This design was run with modified .lib files in place of the original ASAP7 PDK's. Gate delays, capacitances and power were changed (see the excerpt below), so these are not the results of the original ASAP7. The PDK's .lef, .gds and wire RC files are unchanged.

<file path="src/rtl/mem_access_unit_if.sv">
`default_nettype none
// ============================================================================
// Module      : mem_access_unit_if
// Description : Core request/response and SRAM bus bundle for mem_access_unit.
// Revision    : 1.0  initial release
// ============================================================================
interface mem_access_unit_if #(
    parameter int ADDR_W = 16,
    parameter int DATA_W = 32
);
    logic              req_valid;
    logic              req_ready;
    logic              req_wr;
    logic [1:0]        req_size;
    logic              req_unsigned;
    logic [ADDR_W-1:0] req_addr;
    logic [DATA_W-1:0] req_wdata;
    logic              resp_valid;
    logic              resp_err;
    logic [DATA_W-1:0] resp_rdata;
    logic              mem_enable;
    logic              mem_wr;
    logic [ADDR_W-1:0] mem_addr;
    logic [DATA_W-1:0] mem_wdata;
    logic [DATA_W-1:0] mem_rdata;

    // master: the access unit itself; slave: the core plus SRAM around it
    modport master (
        input  req_valid, req_wr, req_size, req_unsigned, req_addr, req_wdata, mem_rdata,
        output req_ready, resp_valid, resp_err, resp_rdata,
        output mem_enable, mem_wr, mem_addr, mem_wdata
    );

    modport slave (
        output req_valid, req_wr, req_size, req_unsigned, req_addr, req_wdata, mem_rdata,
        input  req_ready, resp_valid, resp_err, resp_rdata,
        input  mem_enable, mem_wr, mem_addr, mem_wdata
    );
endinterface
`default_nettype wire

</file>
<file path="src/rtl/mem_access_unit.sv">
`default_nettype none
// ============================================================================
// Module      : mem_access_unit
// Description : Load/store master for a byte-addressed 32-bit SRAM; sub-word
//               stores are read-modify-write. Optional MAU_ALIGN_CHECK_EN
//               rejects misaligned half/word accesses.
// Revision    : 1.0  initial release
// ============================================================================
module mem_access_unit #(
    parameter int          ADDR_W    = 16,
    parameter int          DATA_W    = 32,
    parameter int unsigned MEM_LIMIT = 65532
) (
    input  wire logic           clk,
    input  wire logic           rst,
    mem_access_unit_if.master   bus
);

    typedef enum logic [2:0] {
        IDLE   = 3'd0,
        READ   = 3'd1,
        RMW_RD = 3'd2,
        WRITE  = 3'd3,
        RESP   = 3'd4,
        ERR    = 3'd5
    } state_t;

    state_t            r_state;
    logic              r_wr;
    logic [1:0]        r_size;
    logic              r_uns;
    logic [ADDR_W-1:0] r_addr;
    logic [DATA_W-1:0] r_merged;
    logic [DATA_W-1:0] r_rdata;

    logic              w_reject;
    logic [DATA_W-1:0] w_load_ext;
    logic [DATA_W-1:0] w_merge;

    always_comb begin
        w_reject = (bus.req_size == 2'b11) ||
                   ({{(32-ADDR_W){1'b0}}, bus.req_addr} >= MEM_LIMIT);
`ifdef MAU_ALIGN_CHECK_EN
        if (bus.req_size == 2'b01 && bus.req_addr[0])
            w_reject = 1'b1;
        if (bus.req_size == 2'b10 && bus.req_addr[1:0] != 2'b00)
            w_reject = 1'b1;
`endif
    end

    always_comb begin
        w_load_ext = bus.mem_rdata;
        case (r_size)
            2'b00:   w_load_ext = {{24{~r_uns & bus.mem_rdata[7]}},  bus.mem_rdata[7:0]};
            2'b01:   w_load_ext = {{16{~r_uns & bus.mem_rdata[15]}}, bus.mem_rdata[15:0]};
            default: w_load_ext = bus.mem_rdata;
        endcase
    end

    // r_merged holds the store data until RMW_RD folds it into the read word
    always_comb begin
        w_merge = bus.mem_rdata;
        case (r_size)
            2'b00:   w_merge = {bus.mem_rdata[31:8],  r_merged[7:0]};
            2'b01:   w_merge = {bus.mem_rdata[31:16], r_merged[15:0]};
            default: w_merge = r_merged;
        endcase
    end

    always_ff @(posedge clk or posedge rst) begin
        if (rst) begin
            r_state  <= IDLE;
            r_wr     <= 1'b0;
            r_size   <= 2'b00;
            r_uns    <= 1'b0;
            r_addr   <= '0;
            r_merged <= '0;
            r_rdata  <= '0;
        end else begin
            case (r_state)
                IDLE: begin
                    if (bus.req_valid) begin
                        r_wr     <= bus.req_wr;
                        r_size   <= bus.req_size;
                        r_uns    <= bus.req_unsigned;
                        r_addr   <= bus.req_addr;
                        r_merged <= bus.req_wdata;
                        r_rdata  <= '0;
                        if (w_reject)
                            r_state <= ERR;
                        else if (!bus.req_wr)
                            r_state <= READ;
                        else if (bus.req_size == 2'b10)
                            r_state <= WRITE;
                        else
                            r_state <= RMW_RD;
                    end
                end
                READ: begin
                    r_rdata <= w_load_ext;
                    r_state <= RESP;
                end
                RMW_RD: begin
                    r_merged <= w_merge;
                    r_state  <= WRITE;
                end
                WRITE:   r_state <= RESP;
                RESP:    r_state <= IDLE;
                ERR:     r_state <= IDLE;
                default: r_state <= IDLE;
            endcase
        end
    end

    // Strobes come straight off the state register so reset kills them at once
    logic w_mem_active;
    assign w_mem_active   = (r_state == READ) || (r_state == RMW_RD) || (r_state == WRITE);

    assign bus.req_ready  = (r_state == IDLE);
    assign bus.resp_valid = (r_state == RESP) || (r_state == ERR);
    assign bus.resp_err   = (r_state == ERR);
    assign bus.resp_rdata = r_rdata;
    assign bus.mem_enable = w_mem_active;
    assign bus.mem_wr     = (r_state == WRITE);
    assign bus.mem_addr   = w_mem_active ? r_addr : '0;
    assign bus.mem_wdata  = (r_state == WRITE) ? r_merged : '0;

endmodule
`default_nettype wire

</file>
<file path="src/flat_wrapper.sv">
// flat-port wrapper written by rule: the top's interface ports become plain ports
module mem_access_unit_flat 
#(
    parameter int          ADDR_W    = 16,
    parameter int          DATA_W    = 32,
    parameter int unsigned MEM_LIMIT = 65532
)
  (clk, rst, bus_req_valid, bus_req_wr, bus_req_size, bus_req_unsigned, bus_req_addr, bus_req_wdata, bus_mem_rdata, bus_req_ready, bus_resp_valid, bus_resp_err, bus_resp_rdata, bus_mem_enable, bus_mem_wr, bus_mem_addr, bus_mem_wdata);
  mem_access_unit_if #(.ADDR_W(ADDR_W), .DATA_W(DATA_W)) bus_i ();
  input  wire logic clk;
  input  wire logic rst;
  input wire logic [$bits(bus_i.req_valid)-1:0] bus_req_valid;
  input wire logic [$bits(bus_i.req_wr)-1:0] bus_req_wr;
  input wire logic [$bits(bus_i.req_size)-1:0] bus_req_size;
  input wire logic [$bits(bus_i.req_unsigned)-1:0] bus_req_unsigned;
  input wire logic [$bits(bus_i.req_addr)-1:0] bus_req_addr;
  input wire logic [$bits(bus_i.req_wdata)-1:0] bus_req_wdata;
  input wire logic [$bits(bus_i.mem_rdata)-1:0] bus_mem_rdata;
  output wire logic [$bits(bus_i.req_ready)-1:0] bus_req_ready;
  output wire logic [$bits(bus_i.resp_valid)-1:0] bus_resp_valid;
  output wire logic [$bits(bus_i.resp_err)-1:0] bus_resp_err;
  output wire logic [$bits(bus_i.resp_rdata)-1:0] bus_resp_rdata;
  output wire logic [$bits(bus_i.mem_enable)-1:0] bus_mem_enable;
  output wire logic [$bits(bus_i.mem_wr)-1:0] bus_mem_wr;
  output wire logic [$bits(bus_i.mem_addr)-1:0] bus_mem_addr;
  output wire logic [$bits(bus_i.mem_wdata)-1:0] bus_mem_wdata;
  assign bus_i.req_valid = bus_req_valid;
  assign bus_i.req_wr = bus_req_wr;
  assign bus_i.req_size = bus_req_size;
  assign bus_i.req_unsigned = bus_req_unsigned;
  assign bus_i.req_addr = bus_req_addr;
  assign bus_i.req_wdata = bus_req_wdata;
  assign bus_i.mem_rdata = bus_mem_rdata;
  assign bus_req_ready = bus_i.req_ready;
  assign bus_resp_valid = bus_i.resp_valid;
  assign bus_resp_err = bus_i.resp_err;
  assign bus_resp_rdata = bus_i.resp_rdata;
  assign bus_mem_enable = bus_i.mem_enable;
  assign bus_mem_wr = bus_i.mem_wr;
  assign bus_mem_addr = bus_i.mem_addr;
  assign bus_mem_wdata = bus_i.mem_wdata;
  mem_access_unit #(.ADDR_W(ADDR_W), .DATA_W(DATA_W), .MEM_LIMIT(MEM_LIMIT)) u_core (.clk(clk), .rst(rst), .bus(bus_i));
endmodule
</file>
<file path="config.mk">
export PLATFORM = asap7
export DESIGN_NAME = mem_access_unit_flat
export DESIGN_NICKNAME = d
export VERILOG_FILES = /design/src/rtl/mem_access_unit_if.sv /design/src/rtl/mem_access_unit.sv /design/src/flat_wrapper.sv
export SDC_FILE = /design/constraint.sdc
export NUM_CORES = 1
export LEC_CHECK = 0
export ABC_CLOCK_PERIOD_IN_PS = 680
export BUFFER_PORTS_ARGS = -buffer_cell BUFx2_ASAP7_75t_R
export CAP_MARGIN = 20
export CORE_UTILIZATION = 37
export CORNER = WC
export CTS_CLUSTER_SIZE = 25
export DETAILED_ROUTE_END_ITERATION = 8
export SYNTH_ARGS = -nofsm -noshare
export SYNTH_HDL_FRONTEND = slang
export SYNTH_SLANG_ARGS = --single-unit
export WC_NLDM_LIB_FILES = /design/modified/asap7sc7p5t_AO_RVT_SS_nldm_211120.lib /design/modified/asap7sc7p5t_INVBUF_RVT_SS_nldm_220122.lib /design/modified/asap7sc7p5t_OA_RVT_SS_nldm_211120.lib /design/modified/asap7sc7p5t_SIMPLE_RVT_SS_nldm_211120.lib /design/modified/asap7sc7p5t_SEQ_RVT_SS_nldm_220123.lib
</file>
<file path="constraint.sdc">
# times in ps, capacitances in fF
create_clock -name clk -period 680 [get_ports clk]
set_clock_uncertainty 20 [all_clocks]
set_input_delay 136 -clock clk [delete_from_list [all_inputs] [get_ports clk]]
set_output_delay 136 -clock clk [all_outputs]
set_load 1 [all_outputs]
</file>
<file path="asap7_excerpts/config.mk">
# Some lines of asap7/config.mk
# The design's config.mk overrides what is set with ?=.
export DONT_USE_CELLS          = *x1p*_ASAP7* *xp*_ASAP7*
export DONT_USE_CELLS          += SDF* ICG*
export IO_PLACER_H             ?= M4
export IO_PLACER_V             ?= M5
export MIN_ROUTING_LAYER       ?= M2
export MIN_CLK_ROUTING_LAYER   ?= M4
export MAX_ROUTING_LAYER       ?= M7
</file>
<file path="asap7_excerpts/tech.lef">
# Some lines of asap7/lef/asap7_tech_1x_201209.lef
LAYER M2
  TYPE ROUTING ;
  DIRECTION HORIZONTAL ;
  WIDTH 0.018 ;
  PITCH 0.045 0.036 ;
END M2
LAYER M3
  TYPE ROUTING ;
  DIRECTION VERTICAL ;
  PITCH 0.036 ;
  WIDTH 0.018 ;
END M3
LAYER M4
  TYPE ROUTING ;
  DIRECTION HORIZONTAL ;
  PITCH 0.048 ;
  WIDTH 0.024 ;
END M4
LAYER M5
  TYPE ROUTING ;
  DIRECTION VERTICAL ;
  PITCH 0.048 ;
  WIDTH 0.024 ;
END M5
LAYER M6
  TYPE ROUTING ;
  DIRECTION HORIZONTAL ;
  PITCH 0.064 ;
  WIDTH 0.032 ;
END M6
LAYER M7
  TYPE ROUTING ;
  DIRECTION VERTICAL ;
  PITCH 0.064 ;
  WIDTH 0.032 ;
  TYPE ROUTING ;
  DIRECTION VERTICAL ;
END M7
# Some lines of asap7/lef/asap7sc7p5t_28_R_1x_220121a.lef
SITE asap7sc7p5t
  CLASS CORE ;
  SIZE 0.054 BY 0.270 ;
END asap7sc7p5t
</file>
<file path="asap7_excerpts/setRC.tcl">
# Some lines of asap7/setRC.tcl
# Resistance in kohm and capacitance in fF, per um of wire. Final timing uses extracted values instead.
set_layer_rc -layer M2 -resistance 4.62311E-02 -capacitance 1.84542E-01
set_layer_rc -layer M3 -resistance 3.63251E-02 -capacitance 1.53955E-01
set_layer_rc -layer M4 -resistance 2.03083E-02 -capacitance 1.89434E-01
set_layer_rc -layer M5 -resistance 1.93005E-02 -capacitance 1.71593E-01
set_layer_rc -layer M6 -resistance 1.18619E-02 -capacitance 1.76146E-01
set_layer_rc -layer M7 -resistance 1.25311E-02 -capacitance 1.47030E-01
set_wire_rc -signal -resistance 3.23151E-02 -capacitance 1.73323E-01
set_wire_rc -clock -resistance 5.13971E-02 -capacitance 1.44549E-01
</file>
<file path="asap7_excerpts/modified/cells.lib">
/* modified .lib (not the original values) */
/* Excerpt of the modified library that the flow read. It holds, for a selection of cell families,
   the type with the most total area after synthesis of run 1. It also covers part of the worst
   setup path after synthesis of run 1. Some of that path's arcs have their delay table, with only
   the index points near the path's slews and loads. Where several tables fit an arc's edges, the
   slowest sets its delay; tables that set no delay on this path are left out. Further tables are
   examples, with their first few index points only. Units and nominal conditions, the same in each
   file, are given once. Other cells, attributes and tables are omitted. */
/* /design/modified/asap7sc7p5t_AO_RVT_SS_nldm_211120.lib (modified) */
library (asap7sc7p5t_AO_RVT_SS_nldm_211120) {
  delay_model : table_lookup;
  capacitive_load_unit (1,ff);
  leakage_power_unit : "1pW";
  time_unit : "1ps";
  voltage_unit : "1V";
  nom_voltage : 0.63;
  lu_table_template (delay_template_7x7_x1) {
    variable_1 : input_net_transition;
    variable_2 : total_output_net_capacitance;
  }
  power_lut_template (power_template_7x7_x1) {
    variable_1 : input_transition_time;
    variable_2 : total_output_net_capacitance;
  }
  cell (AO21x1_ASAP7_75t_R) {
    area : 0.08748;
    pin (Y) {
      direction : output;
      function : "(A1 * A2) + (B)";
      max_capacitance : 46.08;
      timing () {
        related_pin : "B";
        timing_sense : positive_unate;
        timing_type : combinational;
        when : "(!A1 * A2)";
        cell_rise (delay_template_7x7_x1) {
          index_1 ("20, 40, 80");
          index_2 ("0.72, 1.44, 2.88");
          values ( \
            "22.0032, 26.3356, 34.6624", \
            "26.9956, 31.3895, 39.7258", \
            "33.983, 38.4393, 46.8156" \
          );
        }
      }
    }
    pin (A1) {
      direction : input;
      capacitance : 0.483636;
    }
    pin (A2) {
      direction : input;
      capacitance : 0.496557;
    }
    pin (B) {
      direction : input;
      capacitance : 0.497393;
    }
  }
  cell (AO22x1_ASAP7_75t_R) {
    area : 0.13122;
    leakage_power () {
      value : 2234.98;
    }
    pin (Y) {
      direction : output;
      function : "(A1 * A2) + (B1 * B2)";
      max_capacitance : 46.08;
      internal_power () {
        related_pin : "B2";
        when : "(!A1 * !A2 * B1)";
        rise_power (power_template_7x7_x1) {
          index_1 ("5, 10");
          index_2 ("0.72, 1.44");
          values ( \
            "0.0722793, 0.0749755", \
            "0.0709141, 0.0734452" \
          );
        }
      }
    }
    pin (A1) {
      direction : input;
      capacitance : 0.32657;
    }
    pin (A2) {
      direction : input;
      capacitance : 0.357838;
    }
    pin (B1) {
      direction : input;
      capacitance : 0.347621;
    }
    pin (B2) {
      direction : input;
      capacitance : 0.371658;
    }
  }
}
/* /design/modified/asap7sc7p5t_INVBUF_RVT_SS_nldm_220122.lib (modified) */
library (asap7sc7p5t_INVBUF_RVT_SS_nldm_211120) {
  lu_table_template (delay_template_7x7_x1) {
    variable_1 : input_net_transition;
    variable_2 : total_output_net_capacitance;
  }
  cell (BUFx2_ASAP7_75t_R) {
    area : 0.0729;
    leakage_power () {
      value : 2998.58;
    }
    pin (Y) {
      direction : output;
      function : "A";
      max_capacitance : 92.16;
      timing () {
        related_pin : "A";
        timing_sense : positive_unate;
        timing_type : combinational;
        cell_rise (delay_template_7x7_x1) {
          index_1 ("10, 20, 40, 80, 160");
          index_2 ("5.76, 11.52");
          values ( \
            "35.8325, 52.1569", \
            "39.0107, 55.2711", \
            "44.9567, 61.1441", \
            "54.0634, 70.3649", \
            "66.6304, 83.0302" \
          );
        }
      }
    }
    pin (A) {
      direction : input;
      capacitance : 0.541955;
    }
  }
  cell (INVx1_ASAP7_75t_R) {
    area : 0.04374;
    leakage_power () {
      value : 1817.4;
    }
    pin (Y) {
      direction : output;
      function : "!A";
      max_capacitance : 46.08;
      timing () {
        related_pin : "A";
        timing_sense : negative_unate;
        timing_type : combinational;
        cell_rise (delay_template_7x7_x1) {
          index_1 ("80, 160, 320");
          index_2 ("1.44, 2.88");
          values ( \
            "39.6017, 54.9164", \
            "52.6471, 74.0461", \
            "69.5237, 98.5675" \
          );
        }
      }
    }
    pin (A) {
      direction : input;
      capacitance : 0.491951;
    }
  }
}
/* /design/modified/asap7sc7p5t_OA_RVT_SS_nldm_211120.lib (modified) */
library (asap7sc7p5t_OA_RVT_SS_nldm_211120) {
  lu_table_template (delay_template_7x7_x1) {
    variable_1 : input_net_transition;
    variable_2 : total_output_net_capacitance;
  }
  cell (OA211x2_ASAP7_75t_R) {
    area : 0.11664;
    leakage_power () {
      value : 5409.78;
    }
    pin (Y) {
      direction : output;
      function : "(A1 * B * C) + (A2 * B * C)";
      max_capacitance : 92.16;
      timing () {
        related_pin : "A1";
        timing_sense : positive_unate;
        timing_type : combinational;
        cell_rise (delay_template_7x7_x1) {
          index_1 ("5, 10, 20");
          index_2 ("1.44, 2.88, 5.76");
          values ( \
            "58.2642, 68.3119, 85.131", \
            "60.401, 70.424, 87.2635", \
            "64.9614, 75.0137, 91.8237" \
          );
        }
      }
    }
    pin (A1) {
      direction : input;
      capacitance : 0.461568;
    }
    pin (A2) {
      direction : input;
      capacitance : 0.491031;
    }
    pin (B) {
      direction : input;
      capacitance : 0.372241;
    }
    pin (C) {
      direction : input;
      capacitance : 0.382659;
    }
  }
}
/* /design/modified/asap7sc7p5t_SIMPLE_RVT_SS_nldm_211120.lib (modified) */
library (asap7sc7p5t_SIMPLE_RVT_SS_nldm_211120) {
  lu_table_template (delay_template_7x7_x1) {
    variable_1 : input_net_transition;
    variable_2 : total_output_net_capacitance;
  }
  power_lut_template (power_template_7x7_x1) {
    variable_1 : input_transition_time;
    variable_2 : total_output_net_capacitance;
  }
  cell (AND4x1_ASAP7_75t_R) {
    area : 0.10206;
    leakage_power () {
      value : 1701.58;
    }
    pin (Y) {
      direction : output;
      function : "(A * B * C * D)";
      max_capacitance : 46.08;
      timing () {
        related_pin : "A";
        timing_sense : positive_unate;
        timing_type : combinational;
        cell_rise (delay_template_7x7_x1) {
          index_1 ("5, 10");
          index_2 ("0.72, 1.44");
          values ( \
            "36.4399, 42.4984", \
            "37.4057, 43.4426" \
          );
        }
      }
    }
    pin (A) {
      direction : input;
      capacitance : 0.602836;
    }
    pin (B) {
      direction : input;
      capacitance : 0.556926;
    }
    pin (C) {
      direction : input;
      capacitance : 0.552967;
    }
    pin (D) {
      direction : input;
      capacitance : 0.573864;
    }
  }
  cell (NAND2x1_ASAP7_75t_R) {
    area : 0.08748;
    leakage_power () {
      value : 1754.23;
    }
    pin (Y) {
      direction : output;
      function : "(!A) + (!B)";
      max_capacitance : 46.08;
      timing () {
        related_pin : "A";
        timing_sense : negative_unate;
        timing_type : combinational;
        cell_rise (delay_template_7x7_x1) {
          index_1 ("5, 10, 20");
          index_2 ("0.72, 1.44, 2.88");
          values ( \
            "15.3981, 20.2807, 29.84", \
            "17.0895, 22.0139, 31.613", \
            "20.7286, 25.6232, 35.2225" \
          );
        }
      }
    }
    pin (A) {
      direction : input;
      capacitance : 0.869405;
    }
    pin (B) {
      direction : input;
      capacitance : 0.868977;
    }
  }
  cell (NOR2x1_ASAP7_75t_R) {
    area : 0.08748;
    leakage_power () {
      value : 2934.99;
    }
    pin (Y) {
      direction : output;
      function : "(!A * !B)";
      max_capacitance : 46.08;
      timing () {
        related_pin : "B";
        timing_sense : negative_unate;
        timing_type : combinational;
        cell_fall (delay_template_7x7_x1) {
          index_1 ("40, 80");
          index_2 ("0.72, 1.44, 2.88");
          values ( \
            "18.5379, 23.2215, 30.5367", \
            "25.1045, 31.6986, 41.7373" \
          );
        }
      }
      internal_power () {
        related_pin : "B";
        rise_power (power_template_7x7_x1) {
          index_1 ("5, 10, 20");
          index_2 ("0.72, 1.44");
          values ( \
            "0.202341, 0.205286", \
            "0.196916, 0.200448", \
            "0.19254, 0.195413" \
          );
        }
      }
    }
    pin (A) {
      direction : input;
      capacitance : 0.930803;
    }
    pin (B) {
      direction : input;
      capacitance : 0.946097;
    }
  }
  cell (OR3x1_ASAP7_75t_R) {
    area : 0.08748;
    leakage_power () {
      value : 1754.54;
    }
    pin (Y) {
      direction : output;
      function : "(A) + (B) + (C)";
      max_capacitance : 46.08;
      timing () {
        related_pin : "A";
        timing_sense : positive_unate;
        timing_type : combinational;
        cell_rise (delay_template_7x7_x1) {
          index_1 ("5, 10");
          index_2 ("0.72, 1.44, 2.88");
          values ( \
            "20.7909, 26.0579, 36.1507", \
            "22.6757, 27.9687, 38.109" \
          );
        }
      }
    }
    pin (A) {
      direction : input;
      capacitance : 0.505245;
    }
    pin (B) {
      direction : input;
      capacitance : 0.470031;
    }
    pin (C) {
      direction : input;
      capacitance : 0.47051;
    }
  }
  cell (TIEHIx1_ASAP7_75t_R) {
    area : 0.04374;
    leakage_power () {
      value : 2.34732;
    }
    pin (H) {
      direction : output;
      function : "1";
    }
  }
}
/* /design/modified/asap7sc7p5t_SEQ_RVT_SS_nldm_220123.lib (modified) */
library (asap7sc7p5t_SEQ_RVT_SS_nldm_220123) {
  lu_table_template (delay_template_7x7) {
    variable_1 : input_net_transition;
    variable_2 : total_output_net_capacitance;
  }
  power_lut_template (passive_power_template_7x1) {
    variable_1 : input_transition_time;
  }
  cell (DFFASRHQNx1_ASAP7_75t_R) {
    area : 0.37908;
    leakage_power () {
      value : 9530.45;
    }
    pin (QN) {
      direction : output;
      function : "IQN";
      max_capacitance : 46.08;
      timing () {
        related_pin : "CLK";
        timing_sense : non_unate;
        timing_type : rising_edge;
        cell_fall (delay_template_7x7) {
          index_1 ("5, 10, 20");
          index_2 ("2.88, 5.76, 11.52");
          values ( \
            "129.868, 155.555, 196.388", \
            "132.188, 157.858, 198.735", \
            "136.791, 162.473, 203.325" \
          );
        }
      }
    }
    pin (CLK) {
      direction : input;
      capacitance : 0.403603;
      internal_power () {
        when : "(!D * !RESETN * !SETN * !QN)";
        rise_power (passive_power_template_7x1) {
          index_1 ("5, 10");
          values ( \
            "0.17406, 0.172771" \
          );
        }
      }
    }
    pin (D) {
      direction : input;
      capacitance : 0.490864;
    }
    pin (RESETN) {
      direction : input;
      capacitance : 0.654743;
    }
    pin (SETN) {
      direction : input;
      capacitance : 0.954561;
    }
    ff (IQN,IQNN) {
      clear : "!SETN";
      clocked_on : "CLK";
      next_state : "!D";
      preset : "!RESETN";
    }
  }
}
</file>
The following results are with the modified .lib, not the original.
=== Use of the excerpt's cells after synthesis of run 1 ===
{| class="wikitable"
|+ Instances and area
! cell type !! number !! total area (sq um)
|-
| DFFASRHQNx1 || 86 || 32.601
|-
| NOR2x1 || 58 || 5.074
|-
| AO22x1 || 32 || 4.199
|-
| INVx1 || 87 || 3.805
|-
| OA211x2 || 25 || 2.916
|-
| OR3x1 || 25 || 2.187
|-
| NAND2x1 || 23 || 2.012
|-
| BUFx2 || 24 || 1.750
|-
| AO21x1 || 19 || 1.662
|-
| AND4x1 || 4 || 0.408
|-
| TIEHIx1 || 1 || 0.044
|-
| other types (14) || 89 || 10.745
|-
| total || 473 || 67.403
|}

=== Slew, load and delay along the worst setup path after synthesis of run 1 ===
Ideal clock, no wire load.

* Kind: reg-to-output
* Clock arrival at the launching flip-flop: 0.0 ps

{| class="wikitable"
|+ Arc by arc
! cell type !! arc !! edges !! slew at the input (ps) !! fanout !! output load (fF) !! cell delay (ps) !! output arrival (ps)
|-
| DFFASRHQNx1 || CLK -> QN || rise -> fall || 0.0 || 6 || 4.93 || 145.9 || 145.9
|-
| INVx1 || A -> Y || fall -> rise || 99.1 || 5 || 2.58 || 56.0 || 201.8
|-
| AO21x1 || B -> Y || rise -> rise || 68.1 || 1 || 0.54 || 30.8 || 232.6
|-
| BUFx2 || A -> Y || rise -> rise || 13.8 || 8 || 6.71 || 39.7 || 272.4
|-
| BUFx2 || A -> Y || rise -> rise || 46.0 || 10 || 9.46 || 56.7 || 329.1
|-
| NOR2x1 || B -> Y || rise -> fall || 63.0 || 1 || 1.00 || 24.6 || 353.7
|}

* Arrival: 353.7 ps
* Required time: 524.0 ps
* Slack: 170.3 ps

The following results are with the modified .lib, not the original.
==> impl_metrics.env, run 1 <==
export IMPL_peakVddDrop_uv=1702
export IMPL_drt_first_iter_violations=89
export IMPL_routedWlPerCell_um=2.044
export IMPL_path_clk_slew_ps=35
export IMPL_drive_gt1_share_pct=35.45
export IMPL_die_area_um2=240.2
export IMPL_drtAntennaViolNets=0
export IMPL_grt_pass1_wl_um=2607
export IMPL_final_hold_viol_count=0
export IMPL_end_kind="output pin"
export IMPL_dr_total_vias=5190
export IMPL_p_clk_share_pct=14.2
export IMPL_syn_inst=473
export IMPL_root_buffer="BUFx4"
export IMPL_swShare_pct=41.28
export IMPL_outcome="completed"
export IMPL_synth_async_reset_ratio_pct=100.0
export IMPL_seqPwrFrac_pct=34.0
export IMPL_cts_tree="done"
export IMPL_whs_path_depth=2
export IMPL_ioPinCount=172
export IMPL_r2r_end="u_core.r_merged[29]"
export IMPL_path_class="register to output pin"
export IMPL_worst_ep_required_time_ps=524
export IMPL_grt_usage_pct=8.519
export IMPL_r2r_start="u_core.r_state[1]"
export IMPL_drc_errors=0
export IMPL_cts_max_level=3
export IMPL_rrSetupSlack_ps=140
export IMPL_p_leak_nw=1642
export IMPL_die_h_um=15.50
export IMPL_avgSynthCellArea_um2=0.1425
export IMPL_fin_nets=807
export IMPL_arrival_ps=466
export IMPL_finalCritPeriodShare_pct=91.42
export IMPL_numClockSinks=86
export IMPL_grt_pass1_vias=4983
export IMPL_rsz0062_at_grt="no"
export IMPL_synthDistinctLibCells=25
export IMPL_p_int_w=0.0003495
export IMPL_max_freq_ghz=1.609
export IMPL_syn_area_um2=67.40
export IMPL_diodes=0
export IMPL_yosysSeqAreaShare_pct=48.37
export IMPL_slew_headroom_pct=22.02
export IMPL_overflow=0
export IMPL_core_area_um2=177.9
export IMPL_hpwl_um=1300
export IMPL_hold_class="input port to register"
export IMPL_worst_r2r_path_depth=5
export IMPL_comb_power_share_pct=51.8
export IMPL_setup_ws_ps=58.35
export IMPL_num_rows=49
export IMPL_ys_ff_latch=86
export IMPL_globalplace_congestion=0.5765
export IMPL_die_x_um=15.50
export IMPL_min_period_ps=621.6
export IMPL_viasPerCell=6.306
export IMPL_cap_viol_max_count=0
export IMPL_crit_fanout=32
export IMPL_port_buffers=171
export IMPL_clock_latency_ps=82
export IMPL_yosysWarningCount=1
export IMPL_dr_pass1_iters=4
export IMPL_setup_tns_ps=0
export IMPL_drv_slew=0
export IMPL_pre_cts_ws_ps=116.1
export IMPL_setup_viol=0
export IMPL_p_sw_w=0.0002468
export IMPL_startpoint_type="register"
export IMPL_start_util_pct=37.89
export IMPL_worstMarginPinSlew_ps=249.5
export IMPL_cts_made_buffers=9
export IMPL_ys_flop_type="DFFASRHQNx1"
export IMPL_grt_max_degree=59
export IMPL_p_per_area_nw_per_um2=6902
export IMPL_finalWirelength_um=1682
export IMPL_syn2layout_area_growth_pct=28.53
export IMPL_hold_ws_ps=46.99
export IMPL_min_delay_start="bus_req_wdata[5]"
export IMPL_min_to="u_core.r_merged[5]"
export IMPL_clock_path_buffers=2
==> cells in the mapped netlist (3+ instances only) <==
library cell  count  area (µm²)
AND2x2            3      0.2624
AND3x1            4      0.3499
AND4x1            4      0.4082
AO21x1           19       1.662
AO22x1           32       4.199
AOI21x1          28       3.266
BUFx2            24       1.750
BUFx6f            6      0.8748
DFFASRHQNx1      86       32.60
INVx1            87       3.805
NAND2x1          23       2.012
NOR2x1           58       5.074
OA211x2          25       2.916
OA21x2           20       2.041
OAI22x1          16       2.333
OR3x1            25       2.187
==> power by group through the flow <==
stage	sequential (W)	combinational (W)	clock (W)
2_1_floorplan	0.000201	0.000239	0
3_3_place_gp	0.000206	0.000306	0
3_5_place_dp	0.000207	0.000310	0
4_1_cts	0.000205	0.000311	0.0000865
5_1_grt	0.000207	0.000329	0.0000904
6_report	0.000203	0.000310	0.0000848
==> state kept, by name, indices dropped and copies added, names as in the netlist <==
signal / flops
u_core.bus.resp_rdata: 32
u_core.r_size: 2
u_core.r_addr: 16
u_core.r_state: 3
u_core.r_uns: 1
u_core.r_merged: 32
==> worst max-delay path, cell delays in order (launching register included) <==
cell,delay (ps)
DFFASRHQNx1,114
BUFx2,87
AO21x1,44
BUFx2,70
INVx1,30
BUFx2,32
==> layout by cell type (no fill, tap or decap), types with 2 or more instances in the layout <==
cell type	n
AND2x2	3
AND2x4	2
AND3x1	4
AND4x1	4
AO21x1	19
AO22x1	32
AO31x2	2
AOI21x1	28
BUFx2	182
BUFx4	9
BUFx6f	2
DFFASRHQNx1	86
INVx1	86
INVx3	2
INVx4	3
NAND2x1	23
NOR2x1	58
OA211x2	25
OA21x2	20
OAI22x1	16
OR3x1	25
TIEHIx1	86
==> stage by stage <==
step	total power, W	cells	area (µm²)	utilization [%]
3_3_place_gp	0.0005128	806	84.56	47.54
2_1_floorplan	0.0004400	558	71.12	-
4_1_cts	0.0006022	822	86.56	48.66
6_report	0.0005980	823	86.63	48.70
3_5_place_dp	0.0005165	806	84.56	47.54
5_1_grt	0.0006263	823	86.63	48.70
==> layout make-up <==
class | instances | area (µm²)
fillers | 1033 | 91.26
flip-flops and latches | 86 | 32.60
multi-input cells | 265 | 27.92
repair buffers | 185 | 13.65
inverters | 87 | 3.849
tie cells | 86 | 3.762
well taps | 98 | 2.858
clock buffers | 11 | 1.560
clock inverters | 5 | 0.4374
==> worst max path at each step <==
stage | startpoint | end | slack, ps | cells after the start
global route | u_core.r_state[1] | bus_mem_addr[15] | 35 | 5
CTS | u_core.r_state[2] | bus_mem_wdata[16] | 16 | 5
finish | u_core.r_state[1] | bus_mem_enable | 58 | 5
global placement | u_core.r_state[2] | bus_mem_wdata[9] | 126 | 5
detailed placement | u_core.r_state[2] | bus_mem_wdata[16] | 116 | 5
floorplan | rst | u_core.bus.resp_rdata[0] | 112 | 1
==> logic make-up after synthesis <==
logic type	after synthesis	synth area share, %
buffers and inverters	121	10.14
other	1	0.06489
DFF	86	48.37
and+or+nand+nor	123	16.37
AOI/OAI and AO/OA	142	25.05
==> repair_timing <==
item                       4_1_cts  5_1_grt
hold buffers                     0        0
gates resized for setup          0        0
setup endpoints to repair        0       16
setup buffers                    0        1
hold endpoints to repair         0        0
==> layer usage <==
metal	global-route usage, %	routed length (µm)	vias up
M1	-	-	1966
M6	0	0	0
M2	19.30	660	2797
M3	15.79	770	309
M5	4.167	114	0
M4	2.841	137	118
M7	0	0	-
No activity file was read; power rests on OpenSTA's default activity.
==> run 2, diff against run 1 <==
Settings changed: ABC_CLOCK_PERIOD_IN_PS 680 to 550, CORE_UTILIZATION 37 to 40, PLACE_DENSITY set to 0.69.
Clock period 680 ps to 550 ps, I/O delays scaled along.
The following results are with the modified .lib, not the original.
==> run 2 against run 1 <==
Against the previous run: global-route usage up 0.62 points; setup slack worse by 38 ps; critical path depth down 1; cell count up 0.36%; critical path type unchanged; highest routed layer unchanged.
==> impl_metrics.env, run 2 (synthesized netlist as in run 1, its figures left out) <==
export IMPL_root_buffer="BUFx4"
export IMPL_p_clk_share_pct=13.7
export IMPL_max_freq_ghz=1.887
export IMPL_r2r_end="u_core.r_merged[17]"
export IMPL_start_util_pct=41.16
export IMPL_die_h_um=14.98
export IMPL_peakVddDrop_uv=2671
export IMPL_outcome="completed"
export IMPL_die_area_um2=224.4
export IMPL_globalplace_congestion=0.5739
export IMPL_path_clk_slew_ps=36
export IMPL_final_util_pct=53.19
export IMPL_cts_tree="done"
export IMPL_rsz0062_at_grt="no"
export IMPL_finalCritPeriodShare_pct=96.34
export IMPL_drc_errors=0
export IMPL_hpwl_um=1304
export IMPL_drive_gt1_share_pct=36.20
export IMPL_path_class="register to output pin"
export IMPL_swShare_pct=41.18
export IMPL_fill_cells=878
export IMPL_p_leak_nw=1657
export IMPL_drv_slew=0
export IMPL_r2r_start="u_core.r_state[1]"
export IMPL_viasPerCell=6.427
export IMPL_layout_common_cells="188 x BUFx2, 86 x DFFASRHQNx1, 86 x TIEHIx1"
export IMPL_worst_r2r_path_depth=6
export IMPL_clock_path_buffers=2
export IMPL_rrSetupSlack_ps=40
export IMPL_grt_max_degree=45
export IMPL_setup_tns_ps=0
export IMPL_worstMarginPinSlew_ps=233.2
export IMPL_pre_cts_ws_ps=58.51
export IMPL_grt_usage_pct=9.135
export IMPL_clock_latency_ps=81
export IMPL_ioPinCount=172
export IMPL_p_per_area_nw_per_um2=8522
export IMPL_worst_ep_required_time_ps=420
export IMPL_setup_viol=0
export IMPL_startpoint_type="register"
export IMPL_p_sw_w=0.0003058
export IMPL_seqPwrFrac_pct=33.9
export IMPL_mostFrequentLayoutCell="BUFx2"
export IMPL_final_hold_viol_count=0
export IMPL_cts_max_level=3
export IMPL_cap_viol_max_count=0
export IMPL_dr_total_vias=5309
export IMPL_cts_made_buffers=9
export IMPL_min_period_ps=529.9
export IMPL_power_w=0.0007424
export IMPL_grt_pass1_vias=5058
export IMPL_cts_hold_buf=0
export IMPL_core_area_um2=163.8
export IMPL_fin_nets=814
export IMPL_drtAntennaViolNets=0
export IMPL_port_buffers=171
export IMPL_end_kind="output pin"
export IMPL_overflow=0
export IMPL_syn2layout_area_growth_pct=29.25
export IMPL_numClockSinks=86
export IMPL_finalWirelength_um=1676
export IMPL_die_x_um=14.98
export IMPL_diodes=0
export IMPL_drt_first_iter_violations=133
export IMPL_grt_pass1_wl_um=2615
export IMPL_num_rows=47
export IMPL_comb_power_share_pct=52.5
export IMPL_p_int_w=0.0004350
export IMPL_crit_fanout=33
export IMPL_dr_pass1_iters=4
export IMPL_arrival_ps=400
export IMPL_routedWlPerCell_um=2.029
export IMPL_setup_ws_ps=20.10
export IMPL_slew_headroom_pct=27.12
export IMPL_hold_class="input port to asynchronous set/reset pin"
==> run 2: worst max-delay path by stage <==
stage | startpoint | to | depth (start not counted)
after floorplan | rst | u_core.bus.resp_rdata[0] | 1
after global placement | u_core.r_size[0] | u_core.bus.resp_rdata[23] | 4
after detailed placement | u_core.r_state[1] | u_core.r_merged[19] | 4
after CTS | u_core.r_state[2] | bus_mem_wdata[11] | 5
after global routing | u_core.r_state[0] | bus_mem_addr[2] | 5
final | u_core.r_state[0] | bus_mem_wdata[27] | 4
==> run 2: repair_timing <==
item                                    4_1_cts  5_1_grt
resized for setup                             0        4
endpoints found under the setup margin       50       39
setup buffers                                 6        0
==> run 2: routing by layer <==
layer / share of wire (%) / track usage [%] / vias to the layer above / wire, µm
M1: - / - / 1980 / -
M2: 36 / 20.92 / 2829 / 609
M3: 46 / 16.93 / 398 / 768
M4: 12 / 3.390 / 102 / 194
M5: 6.2 / 3.890 / 0 / 104
M6: 0 / 0 / 0 / 0
M7: 0 / 0 / - / 0
==> run 2: area by class of cell <==
cell class,count,area [µm²],area share (%)
clock buffer,12,1.502,1.724
sequential,86,32.60,37.42
multi-input combinational,265,27.92,32.05
tie,86,3.762,4.318
inverter,87,3.864,4.435
clock inverter,4,0.4374,0.5021
tap,94,2.741,3.146
timing repair buffer,192,14.29,16.40
==> run 2: critical path: stages, from the launching register on <==
cell	delay [ps]
DFFASRHQNx1	141
OR3x1	67
BUFx10	46
NOR2x1	24
BUFx2	28
==> run 2: power by group through the flow <==
stage,registers [W],clock network [W],logic [W]
floorplan,0.000248,0,0.000295
global placement,0.000256,0,0.000375
detailed placement,0.000257,0,0.000381
CTS,0.000251,0.000103,0.000391
global route,0.000256,0.000108,0.000413
finish,0.000251,0.000102,0.000389
==> run 2: per-stage QoR <==
step,instances,instance area (µm²),hold slack [ps]
global route,826,87.12,11.10
finish,826,87.12,13.88
floorplan,558,71.12,78.55
global placement,804,84.64,81.84
CTS,826,87.01,16.56
detailed placement,804,84.64,83.08
==> run 3, diff against run 2 <==
Settings changed: CORE_UTILIZATION 40 to 47, PLACE_DENSITY 0.69 to 0.78.
The following results are with the modified .lib, not the original.
==> run 3 against run 2 <==
Against the previous run: clock-buffer cell count is the same; cell area shrank 1.1%; combinational power shrank 2%; register-to-register slack gained 8 ps; cell count shrank 1.5%; setup slack gained 1.7 ps; highest routed layer unchanged.
==> impl_metrics.env, run 3 (synthesized netlist as in run 1, its figures left out) <==
export IMPL_diodes=0
export IMPL_overflow=0
export IMPL_max_freq_ghz=1.893
export IMPL_min_delay_start="bus_req_wdata[6]"
export IMPL_numClockSinks=86
export IMPL_path_clk_slew_ps=31
export IMPL_comb_power_share_pct=52.6
export IMPL_drc_errors=0
export IMPL_clock_latency_ps=79
export IMPL_fin_nets=808
export IMPL_p_int_w=0.0004259
export IMPL_cts_tree="done"
export IMPL_p_clk_share_pct=12.8
export IMPL_setup_viol=0
export IMPL_drv_slew=0
export IMPL_worst_ep_required_time_ps=420
export IMPL_hpwl_um=1208
export IMPL_cap_viol_max_count=0
export IMPL_power_w=0.0007245
export IMPL_syn2layout_area_growth_pct=27.88
export IMPL_start_util_pct=47.54
export IMPL_drive_gt1_share_pct=35.40
export IMPL_worstMarginPinSlew_ps=235.4
export IMPL_worst_r2r_path_depth=5
export IMPL_die_x_um=13.98
export IMPL_grt_pass1_vias=4982
export IMPL_setup_tns_ps=0
export IMPL_end_kind="output pin"
export IMPL_finalWirelength_um=1552
export IMPL_final_hold_viol_count=0
export IMPL_path_cells="BUFx2 -> AO21x1 -> BUFx3 -> INVx1 -> BUFx2"
export IMPL_r2r_start="u_core.r_state[2]"
export IMPL_slew_headroom_pct=26.43
export IMPL_num_rows=44
export IMPL_r2r_end="u_core.r_addr[10]"
export IMPL_mostFrequentLayoutCell="BUFx2"
export IMPL_startpoint_type="register"
export IMPL_routedWlPerCell_um=1.907
export IMPL_viasPerCell=6.356
export IMPL_cp_num_buf_inv=4
export IMPL_hold_class="input port to register"
export IMPL_outcome="completed"
export IMPL_swShare_pct=40.98
export IMPL_seqPwrFrac_pct=34.6
export IMPL_dr_pass1_iters=4
export IMPL_dr_total_vias=5174
export IMPL_finalCritPeriodShare_pct=96.03
export IMPL_ioPinCount=172
export IMPL_max_stage_delay_ps=130
export IMPL_crit_fanout=17
export IMPL_p_per_area_nw_per_um2=8405
export IMPL_root_buffer="BUFx4"
export IMPL_layout_common_cells="182 x BUFx2, 87 x INVx1, 86 x DFFASRHQNx1, 86 x TIEHIx1, 58 x NOR2x1"
export IMPL_peakVddDrop_uv=2347
export IMPL_whs_path_depth=2
export IMPL_grt_usage_pct=9.791
export IMPL_min_period_ps=528.2
export IMPL_port_buffers=171
export IMPL_die_h_um=13.98
export IMPL_p_leak_nw=1630
export IMPL_crit_top_cell="BUFx2"
export IMPL_p_sw_w=0.0002969
export IMPL_drtAntennaViolNets=0
export IMPL_cp_top_family="buffers and inverters"
export IMPL_cts_made_buffers=9
export IMPL_drt_first_iter_violations=112
export IMPL_rsz0062_at_grt="no"
export IMPL_cts_max_level=3
export IMPL_die_area_um2=195.3
export IMPL_core_area_um2=141.8
export IMPL_globalplace_congestion=0.5908
export IMPL_rrSetupSlack_ps=48
export IMPL_clock_path_buffers=2
export IMPL_grt_pass1_wl_um=2439
export IMPL_min_to="u_core.r_merged[6]"
export IMPL_crit_slowest_cell="DFFASRHQNx1"
export IMPL_path_class="register to output pin"
export IMPL_arrival_ps=398
export IMPL_grt_max_degree=51
==> run 3: routing by layer <==
layer	global-route usage [%]	wire [µm]
M2	21.93	536
M3	18.19	718
M4	4.330	211
M5	3.881	86
M6	0	0
M7	0	0
==> run 3: timing repair <==
| item | CTS | global route |
|---|---|---|
| resized for setup | 0 | 2 |
| hold buffers | 0 | 0 |
| setup buffers | 0 | 2 |
| endpoints found under the setup margin | 0 | 50 |
==> run 3: metrics by stage <==
| stage | setup WS (ps) | std cells | area (µm²) | hold WS, ps | util, % |
|---|---|---|---|---|---|
| final | 21.84 | 814 | 86.20 | 23.29 | 60.80 |
| after global routing | 6.511 | 814 | 86.20 | 17.52 | 60.80 |
| after CTS | 4.078 | 812 | 86.01 | 20.81 | 60.66 |
| after detailed placement | 62.70 | 796 | 84.29 | 81.96 | 59.45 |
| after global placement | 69.47 | 796 | 84.29 | 81.26 | 59.45 |
| after floorplan | 8.176 | 558 | 71.12 | 78.55 | - |
==> run 3: layout make-up <==
cell class / count / area, µm²
fillers: 760 / 55.58
flip-flops and latches: 86 / 32.60
multi-input cells: 265 / 27.92
repair buffers: 186 / 13.76
inverters: 87 / 3.864
tie cells: 86 / 3.762
well taps: 88 / 2.566
clock buffers: 12 / 1.473
clock inverters: 4 / 0.2479
==> run 3: worst max path at each step <==
stage               cells after the start               from                         to  slack [ps]
detailed placement                      4   u_core.r_size[0]  u_core.bus.resp_rdata[22]          63
finish                                  5  u_core.r_state[0]             bus_mem_enable          22
global placement                        4   u_core.r_size[0]  u_core.bus.resp_rdata[25]          69
global route                            5  u_core.r_state[0]             bus_mem_enable           7
CTS                                     5  u_core.r_state[0]             bus_mem_enable           4
floorplan                               1                rst   u_core.bus.resp_rdata[0]           8
==> run 3: worst reg2reg max path: stages (launching register included) <==
cell         delay, ps
DFFASRHQNx1        127
BUFx2               49
NAND2x2             66
OR2x2               61
BUFx5               56
OA21x2              90
==> run 3: power groups by stage <==
stage / sequential [W] / clock [W] / combinational [W]
after floorplan: 0.000248 / 0 / 0.000295
after global placement: 0.000253 / 0 / 0.000373
after detailed placement: 0.000254 / 0 / 0.000379
after CTS: 0.000251 / 0.0000937 / 0.000380
after global routing: 0.000255 / 0.0000977 / 0.000404
final: 0.000251 / 0.0000927 / 0.000381
